[config.mk]
export PLATFORM = asap7
export DESIGN_NAME = uart_tx_serializer
export DESIGN_NICKNAME = d
export VERILOG_FILES = /design/src/rtl/uart_tx_serializer.sv
export SDC_FILE = /design/constraint.sdc
export NUM_CORES = 1
export LEC_CHECK = 0
export BUFFER_PORTS_ARGS = -buffer_cell BUFx2_ASAP7_75t_R
export CAP_MARGIN = 20
export CORE_MARGIN = 2
export CORE_UTILIZATION = 35
export CORNER = BC
export CTS_CLUSTER_SIZE = 24
export DETAILED_ROUTE_END_ITERATION = 16
export GPL_ROUTABILITY_DRIVEN = 0
export PLACE_DENSITY = 0.56
export SYNTH_ARGS = -nofsm -noshare
export SYNTH_HDL_FRONTEND = slang
export SYNTH_SLANG_ARGS = --single-unit
[constraint.sdc]
# times in ps, capacitances in fF
create_clock -name clk_i -period 400 [get_ports clk_i]
set_clock_uncertainty 5 [all_clocks]
set_input_delay 80 -clock clk_i [delete_from_list [all_inputs] [get_ports clk_i]]
set_output_delay 80 -clock clk_i [all_outputs]
set_load 5 [all_outputs]
[src/rtl/uart_tx_serializer.sv]
// 8N1 UART transmitter that pops bytes from an upstream FIFO, one frame at a time.
// State table:  IDLE: line high, waiting for a byte | START: start bit | DATA: bits 0..7, LSB first | STOP: stop bit
module uart_tx_serializer #(
  parameter int unsigned ClksPerBit = 104
) (
  input  logic       clk_i,
  input  logic       reset_i,
  input  logic [7:0] data_i,
  input  logic       have_next_i,
  output logic       ack_o,
  output logic       tx_o,
  output logic       busy_o
);

  localparam logic [1:0] IDLE  = 2'd0;
  localparam logic [1:0] START = 2'd1;
  localparam logic [1:0] DATA  = 2'd2;
  localparam logic [1:0] STOP  = 2'd3;

  localparam logic [15:0] BaudLast = 16'(ClksPerBit - 1);

  logic [1:0]  r_state;
  logic [15:0] r_baud;
  logic [2:0]  r_bit;
  logic [7:0]  r_shift;
  logic        r_tx;
  logic        r_ack;
  logic        r_busy;
  logic        w_bit_end;

  assign w_bit_end = (r_baud == BaudLast);

  always_ff @(posedge clk_i or negedge reset_i) begin
    if (!reset_i) begin
      r_state <= IDLE;
      r_baud  <= 16'd0;
      r_bit   <= 3'd0;
      r_shift <= 8'd0;
      r_tx    <= 1'b1;
      r_ack   <= 1'b0;
      r_busy  <= 1'b0;
    end else begin
      r_ack <= 1'b0;
      case (r_state)
        IDLE: begin
          r_baud <= 16'd0;
          r_bit  <= 3'd0;
          r_tx   <= 1'b1;
          r_busy <= 1'b0;
          if (have_next_i) begin
            r_shift <= data_i;
            r_ack   <= 1'b1;
            r_tx    <= 1'b0;
            r_busy  <= 1'b1;
            r_state <= START;
          end
        end
        START: begin
          if (w_bit_end) begin
            r_baud  <= 16'd0;
            r_bit   <= 3'd0;
            r_tx    <= r_shift[0];
            r_state <= DATA;
          end else begin
            r_baud <= r_baud + 16'd1;
          end
        end
        DATA: begin
          if (w_bit_end) begin
            r_baud  <= 16'd0;
            r_shift <= {1'b0, r_shift[7:1]};
            if (r_bit == 3'd7) begin
              r_tx    <= 1'b1;
              r_state <= STOP;
            end else begin
              // next bit is shift[1] because the shift lands on this same edge
              r_tx  <= r_shift[1];
              r_bit <= r_bit + 3'd1;
            end
          end else begin
            r_baud <= r_baud + 16'd1;
          end
        end
        STOP: begin
          if (w_bit_end) begin
            r_baud  <= 16'd0;
            r_busy  <= 1'b0;
            r_state <= IDLE;
          end else begin
            r_baud <= r_baud + 16'd1;
          end
        end
        default: begin
          r_state <= IDLE;
          r_tx    <= 1'b1;
          r_busy  <= 1'b0;
        end
      endcase
    end
  end

  assign ack_o  = r_ack;
  assign tx_o   = r_tx;
  assign busy_o = r_busy;

endmodule

==> flow_summary.yaml, run 1 <==
clock_network:
  path_clk_slew_ps: 22
  clk-insertion-delay-late_ps: 37
  cts_buffers: 5
  ctsRootBufferMaster: "BUFx2"
  cts_resized: 0
  cts_hold_buf: 0
  h-tree-depth: 2
  cts_max_path_buffers: 2
  cts_num_sinks: 32
  cts_tree: "done"
  cts_setup_buffers: 0
synthesis:
  synth_top_area_frac: 0.452
  ys_seq_area_frac: 0.452
  synth_cells: 183
  ys_warn_count: 1
  synthTopCellsByArea: "DFFASRHQNx1 45%, AND3x1 5.2%, AND2x2 4.2%"
  syn-cell-area_sq_um: 26.8
  yosysTopAreaCell: "DFFASRHQNx1"
  synthDistinctLibCells: 34
  async_flop_share: 1.00
  syn_avg_cell_area_sq_um: 0.147
  synth_seq_cells: 32
  synthFlopType: "DFFASRHQNx1"
min_path:
  hold_class: "reg -> reg"
  min-delay-start: "busy_o$_DFFE_PN0P_"
  hold_path_end: "busy_o$_DFFE_PN0P_"
  hold_depth: 2
drt:
  drc_errors: 0
  ant_nets: 0
  wl_um: 498
  viasPerCell: 6.26
  via_count: 1810
  wl_per_cell_um: 1.72
  drtIter0Drc: 80
  firstDrtPassIters: 2
finish:
  antenna_cells: 0
  area_growth_pct: 15.3
  stdcell_count: 289
  fin_area_sq_um: 30.9
  nFillCells: 374
  fin_util: 0.425
  nNetsFinal: 238
  drive_gt1_frac: 0.251
worst_setup_path:
  cp.required_ps: 419
  endpoint_kind: "flop"
  reg2reg_to: "r_shift[6]$_DFFE_PN0P_"
  crit_type: "reg -> reg"
  worstPathArrival_ps: 265
  path_max_fanout: 19
  critPathLaunchType: "flop"
  rr_worst_depth: 4
  rrSetupSlack_ps: 155
  timing.rr.start: "r_state[1]$_DFFE_PN0P_"
outcome:
  status: "finished, final reports clean"
power:
  leakagePower_nw: 15.4
  max-vdd-ir-drop_v: 0.00197
  powerDensity_mw_per_mm2: 5290
  totalPowerFinal_mw: 0.164
floorplan:
  initial_utilization: 0.368
  die-area_sq_um: 163
  ios: 14
  coreArea_sq_um: 72.8
  fp-row-count: 31
  die_w_um: 12.8
  die_y_um: 12.8
sta:
  slew_headroom: 0.653
  worst_pin_slew_ps: 111
  setup_viol: 0
  fmax_mhz: 4070
  fin_ws_ps: 155
  fin_crit_sh: 0.614
  rsz0062_at_grt: "no"
  hold_viol: 0
  min_period_ps: 245
  drv_slew: 0
  fin_tns_setup_ps: 0
  hold_ws_ps: 44.3
grt:
  grt_pass1_vias: 1614
  grt.total_usage: 0.0378
  grt_max_degree: 33
  grt_pass1_wl_um: 816
  grt-ovfl-total: 0
place:
  dp_hpwl_um: 359
  dp_cells: 282
  port_buffers: 13
  dpl-instance-area_sq_um: 30.3
  dpl_worst_slack_ps: 162
run:
  drv_cap: 0
==> registers in the layout, summed over array words and instances (netlist names) <==
| register | count |
|---|---|
| busy_o | 1 |
| r_bit | 3 |
| r_shift | 8 |
| r_baud | 16 |
| ack_o | 1 |
| r_state | 2 |
| tx_o | 1 |
==> kinds of logic (layout without fill, tap and decap cells) <==
logic type                count (synthesis)  count (layout)  share of synthesized area
AOI/OAI and AO/OA                        43              43                      0.188
xor gates and xnor gates                  5               5                     0.0299
buffers and inverters                    25              38                     0.0544
DFF                                      32              32                      0.452
other                                     1              32                    0.00163
and+or+nand+nor                          77              77                      0.274
==> power breakdown <==
group / internal, mW / switching (mW)
registers: 0.0767 / 0
clock network: 0.0368 / 0.0396
logic: 0.00340 / 0.00719
total: 0.117 / 0.0468
==> layout make-up <==
type / count / area, sq um / share of cell area
clock buffers: 7 / 0.671 / 0.0217
inverters: 18 / 0.787 / 0.0255
multi-input cells: 125 / 13.2 / 0.426
flip-flops and latches: 32 / 12.1 / 0.392
well taps: 62 / 1.81 / 0.0585
tie cells: 32 / 1.40 / 0.0453
repair buffers: 13 / 0.948 / 0.0306
==> metal layers <==
metal	vias up	wire, um	global-route usage
M7	-	0	0
M6	0	0	0
M5	0	11	0.00891
M4	11	33	0.0135
M3	70	238	0.0697
M2	1030	215	0.0926
M1	699	-	-
==> worst max-delay path, stage by stage (launching register included) <==
cell and delay [ps]:
DFFASRHQNx1 86, INVx1 35, AND2x2 32, AO32x1 43
AO22x1 25
==> cells in the final DEF, fill, tap and decap left out, drive strengths merged, types with 4 or more instances in the layout <==
master,instances
DFFASRHQN,32
AO32,4
TIEHI,32
AND2,13
NOR2,6
AND3,16
INV,18
OA21,9
OR3,13
OAI21,4
AND4,5
AOI22,6
NAND2,12
AO21,9
BUF,20
==> synthesized netlist by cell type (all sizes together) (4+ instances only) <==
library cell  instances
AND3                 16
NOR2                  6
OR3                  13
OA21                  9
NAND2                12
OAI21                 4
INV                  18
AO32                  4
BUF                   7
AOI22                 6
DFFASRHQN            32
AND4                  5
AO21                  9
AND2                 13
==> worst max path at each step <==
stage / start / to / slack [ps] / cells after the start
after CTS: r_state[1]$_DFFE_PN0P_ / r_shift[6]$_DFFE_PN0P_ / 158 / 4
after global routing: r_state[1]$_DFFE_PN0P_ / r_shift[6]$_DFFE_PN0P_ / 150 / 4
after global placement: r_state[1]$_DFFE_PN0P_ / r_shift[6]$_DFFE_PN0P_ / 165 / 4
after floorplan: r_baud[0]$_DFF_PN0_ / r_baud[12]$_DFF_PN0_ / 201 / 6
after detailed placement: r_state[1]$_DFFE_PN0P_ / r_shift[6]$_DFFE_PN0P_ / 162 / 4
final: r_state[1]$_DFFE_PN0P_ / r_shift[6]$_DFFE_PN0P_ / 155 / 4
No activity file was read; power rests on OpenSTA's default activity.
==> inputs of run 2 (changes only) <==
- clock period: 400 -> 230 ps (I/O delays scaled with it)
==> run 2 against run 1 <==
Non-clock buffer count increased by 8; clock-buffer cell count is the same; clock power rose by 74%; largest power group unchanged; worst hold slack lost 29 ps; sequential cell count stayed put; sequential share of layout area fell by 0.87 points; fmax up 20%; register-to-register slack lost 130 ps; die area did not move; via count grew 3.6%.
==> flow_summary.yaml, run 2 (synthesis gave the netlist of run 1 again) <==
grt:
  grt_pass1_wl_um: 822
  grt_pass1_vias: 1703
  grt.total_usage: 0.0376
  grt-ovfl-total: 0
  grt_max_degree: 33
drt:
  m2_length_um: 216
  firstDrtPassIters: 3
  drtIter0Drc: 39
  wl_m4_um: 37
  ant_nets: 0
  via_count: 1876
  wl_um: 503
  viasPerCell: 6.32
  wl_per_cell_um: 1.69
  wl_m3_um: 241
  drc_errors: 0
finish:
  drive_gt1_frac: 0.277
  nFillCells: 380
  antenna_cells: 0
  nNetsFinal: 246
  stdcell_count: 297
  reg_top3: "r_baud (16), r_shift (8), r_bit (3)"
  largest_reg_flops: 16
  area_growth_pct: 17.9
  final_cell_mix: "32 x DFFASRHQNx1, 32 x TIEHIx1, 19 x BUFx2"
  regMostFlops: "r_baud"
min_path:
  hold_class: "in -> async"
sta:
  min_period_ps: 204
  fin_crit_sh: 0.889
  fmax_mhz: 4890
  fin_tns_setup_ps: 0
  worst_pin_slew_ps: 114
  hold_viol: 0
  setup_viol: 0
  fin_ws_ps: 25.6
  rsz0062_at_grt: "no"
  slew_headroom: 0.644
  drv_slew: 0
power:
  max-vdd-ir-drop_v: 0.00275
  comb_power_share: 0.064
  power_switching_mw: 0.0812
  powerDensity_mw_per_mm2: 8990
  leakagePower_nw: 16.5
  cellInternalPower_mw: 0.203
  swShare: 0.285
  clockPowerShare: 0.467
  share_seq_of_total_power: 0.469
  totalPowerFinal_mw: 0.284
worst_setup_path:
  endpoint_kind: "flop"
  cp_slowest_stage_delay_ps: 54
  reg2reg_to: "r_baud[12]$_DFF_PN0_"
  rrSetupSlack_ps: 26
  cp.required_ps: 249
  worstPathArrival_ps: 224
  crit_chain: "OR5x1 > OR4x1 > XOR2x2 > AND2x2"
  crit_type: "reg -> reg"
  rr_worst_depth: 4
  timing.rr.start: "r_baud[3]$_DFF_PN0_"
  critPathLaunchType: "flop"
  cp_slowest_cell: "DFFASRHQNx1"
  path_max_fanout: 9
floorplan:
  die_y_um: 12.8
  fp-row-count: 31
  die_w_um: 12.8
  die-area_sq_um: 163
  ios: 14
  coreArea_sq_um: 72.8
  initial_utilization: 0.368
place:
  port_buffers: 13
  dpl_worst_slack_ps: 26.9
  dp_hpwl_um: 358
  dp_cells: 290
clock_network:
  ctsRootBufferMaster: "BUFx2"
  h-tree-depth: 2
  cts_max_path_buffers: 2
  cts_resized: 0
  path_clk_slew_ps: 22
  cts_tree: "done"
  clk-insertion-delay-late_ps: 37
  cts_setup_buffers: 0
  cts_hold_buf: 0
  cts_num_sinks: 32
  cts_buffers: 5
run:
  drv_cap: 0
outcome:
  status: "finished, final reports clean"
[run 2: cell types whose count changed in the layout (fill, tap and decap cells not counted)]
cell,change
BUFx3,+8
[run 2: area by class of cell]
cell class                      instances  area (sq um)  area share
Inverter                               18         0.787      0.0249
Tie cell                               32          1.40      0.0443
Sequential cell                        32          12.1       0.384
Timing Repair Buffer                   21          1.65      0.0521
Tap cell                               62          1.81      0.0572
Clock buffer                            7         0.671      0.0212
Multi-Input combinational cell        125          13.2       0.417
[run 2: worst max-delay path by stage]
stage                        start              endpoint  cells after the start
3_5_place_dp   r_baud[3]$_DFF_PN0_  r_baud[12]$_DFF_PN0_                      4
3_3_place_gp   r_baud[3]$_DFF_PN0_  r_baud[12]$_DFF_PN0_                      4
4_1_cts        r_baud[3]$_DFF_PN0_  r_baud[12]$_DFF_PN0_                      4
5_1_grt        r_baud[3]$_DFF_PN0_  r_baud[12]$_DFF_PN0_                      4
2_1_floorplan  r_baud[0]$_DFF_PN0_  r_baud[12]$_DFF_PN0_                      6
6_report       r_baud[3]$_DFF_PN0_  r_baud[12]$_DFF_PN0_                      4
[run 2: power groups by stage]
stage                     registers [mW]  logic (mW)  clock network (mW)
after floorplan                    0.138     0.00952                   0
after global placement             0.138      0.0184                   0
after detailed placement           0.138      0.0183                   0
after CTS                          0.133      0.0184               0.136
after global routing               0.133      0.0197               0.141
final                              0.133      0.0183               0.133
[run 2: stage by stage]
step                hold slack, ps  area (sq um)  utilization
finish                        15.2          31.6        0.435
global route                  14.9          31.6        0.435
CTS                           16.4          31.6        0.435
detailed placement            44.9          31.0        0.425
global placement              44.2          31.0        0.425
floorplan                     15.2          28.2            -
[run 2: per-layer routing]
layer	up-vias	share of wire	global-route usage
M7	-	0	0
M6	0	0	0
M5	0	0.016	0.00742
M4	8	0.074	0.0116
M3	94	0.48	0.0747
M2	1059	0.43	0.0888
M1	715	-	-
[run 2: critical path, delay by kind of cell (launching register included)]
kind / cells / cell delay (ps)
xor+xnor: 1 / 27
flops: 1 / 54
simple gates: 3 / 106
==> inputs of run 3 (changes only) <==
- CELL_PAD_IN_SITES_DETAIL_PLACEMENT: unset -> 0
- CELL_PAD_IN_SITES_GLOBAL_PLACEMENT: unset -> 1
- PLACE_DENSITY: 0.56 -> 0.65
==> run 3 against run 2 <==
Cell count grew 0.34%; wire length is 2.0% higher; setup slack lost 1.3 ps; via count shrank 4.6%; fmax decreased by 0.61%; die area did not move.
==> flow_summary.yaml, run 3 (synthesis gave the netlist of run 1 again) <==
outcome:
  status: "finished, final reports clean"
power:
  max-vdd-ir-drop_v: 0.00232
  leakagePower_nw: 16.5
  totalPowerFinal_mw: 0.284
  powerDensity_mw_per_mm2: 8970
worst_setup_path:
  cp.required_ps: 250
  worstPathArrival_ps: 226
  reg2reg_to: "r_baud[12]$_DFF_PN0_"
  critPathLaunchType: "flop"
  rrSetupSlack_ps: 24
  crit_path_start: "r_baud[3]$_DFF_PN0_"
  timing.rr.start: "r_baud[3]$_DFF_PN0_"
  path_max_fanout: 9
  crit_type: "reg -> reg"
  endpoint_kind: "flop"
  setup.worst_path.end: "r_baud[12]$_DFF_PN0_"
  rr_worst_depth: 4
finish:
  antenna_cells: 0
  reg_top3: "r_baud (16), r_shift (8), r_bit (3)"
  nFillCells: 387
  nNetsFinal: 246
  largest_reg_flops: 16
  stdcell_count: 298
  drive_gt1_frac: 0.280
  final_cell_mix: "32 x DFFASRHQNx1, 32 x TIEHIx1, 20 x BUFx2"
  area_growth_pct: 18.0
  regMostFlops: "r_baud"
place:
  dp_cells: 290
  port_buffers: 13
  dp_hpwl_um: 363
sta:
  fin_tns_setup_ps: 0
  fmax_mhz: 4860
  hold_viol: 0
  rsz0062_at_grt: "no"
  drv_slew: 0
  setup_viol: 0
  worst_pin_slew_ps: 115
  slew_headroom: 0.640
  min_period_ps: 206
  fin_crit_sh: 0.894
clock_network:
  ctsRootBufferMaster: "BUFx2"
  cts_tree: "done"
  cts_setup_buffers: 0
  cts_resized: 0
  cts_num_sinks: 32
  h-tree-depth: 2
  cts_buffers: 5
  path_clk_slew_ps: 23
  cts_hold_buf: 0
  clk-insertion-delay-late_ps: 38
  cts_max_path_buffers: 2
floorplan:
  coreArea_sq_um: 72.8
  fp-row-count: 31
  die-area_sq_um: 163
  die_y_um: 12.8
  ios: 14
  die_w_um: 12.8
  initial_utilization: 0.368
min_path:
  hold_class: "in -> async"
drt:
  ant_nets: 0
  via_count: 1789
  firstDrtPassIters: 2
  drc_errors: 0
  drtIter0Drc: 51
  wl_um: 513
  wl_per_cell_um: 1.72
  viasPerCell: 6.00
grt:
  grt_pass1_vias: 1652
  grt_pass1_wl_um: 826
  grt-ovfl-total: 0
  grt.total_usage: 0.0389
  grt_max_degree: 33
run:
  drv_cap: 0
## run 3: how the worst min path moves through the flow
stage	start	endpoint	slack (ps)	cells past startpoint
after floorplan	reset_i	tx_o$_DFFE_PN1P_	15	0
after global placement	busy_o$_DFFE_PN0P_	busy_o$_DFFE_PN0P_	44	2
after detailed placement	busy_o$_DFFE_PN0P_	busy_o$_DFFE_PN0P_	45	2
after CTS	data_i[7]	r_shift[7]$_DFFE_PN0P_	15	2
after global routing	data_i[7]	r_shift[7]$_DFFE_PN0P_	15	2
final	reset_i	r_shift[4]$_DFFE_PN0P_	16	1
## run 3: critical path, cell delays in order (launching register included)
cell,delay (ps)
DFFASRHQNx1,54
OR5x1,53
OR4x1,38
XOR2x2,27
AND2x2,14
## run 3: cell type report
cell class / count / area [sq um] / area share
clock buffers: 8 / 0.685 / 0.0217
inverters: 18 / 0.787 / 0.0249
multi-input cells: 125 / 13.2 / 0.417
flip-flops and latches: 32 / 12.1 / 0.383
well taps: 62 / 1.81 / 0.0571
tie cells: 32 / 1.40 / 0.0442
repair buffers: 21 / 1.65 / 0.0521
## run 3: through the flow
stage | hold WS [ps] | utilization | cell area [sq um] | worst slack, ps
after floorplan | 15.2 | - | 28.2 | 31.3
after global placement | 44.2 | 0.425 | 31.0 | 28.9
after detailed placement | 44.8 | 0.425 | 31.0 | 28.2
after CTS | 15.2 | 0.435 | 31.6 | 25.4
after global routing | 14.7 | 0.435 | 31.6 | 21.9
final | 15.5 | 0.435 | 31.6 | 24.3
## run 3: routing by layer
metal | GRT usage | vias up | routed length (um)
M2 | 0.0916 | 1009 | 229
M4 | 0.0130 | 10 | 29
M5 | 0.00990 | 0 | 8
M7 | 0 | - | 0
M6 | 0 | 0 | 0
M3 | 0.0747 | 54 | 244
M1 | - | 716 | -
## run 3: where the power goes
group / total, mW / switching (mW) / internal, mW
clock: 0.132 / 0.0723 / 0.0597
sequential: 0.133 / 0 / 0.133
combinational: 0.0183 / 0.0124 / 0.00592
total: 0.284 / 0.0847 / 0.199
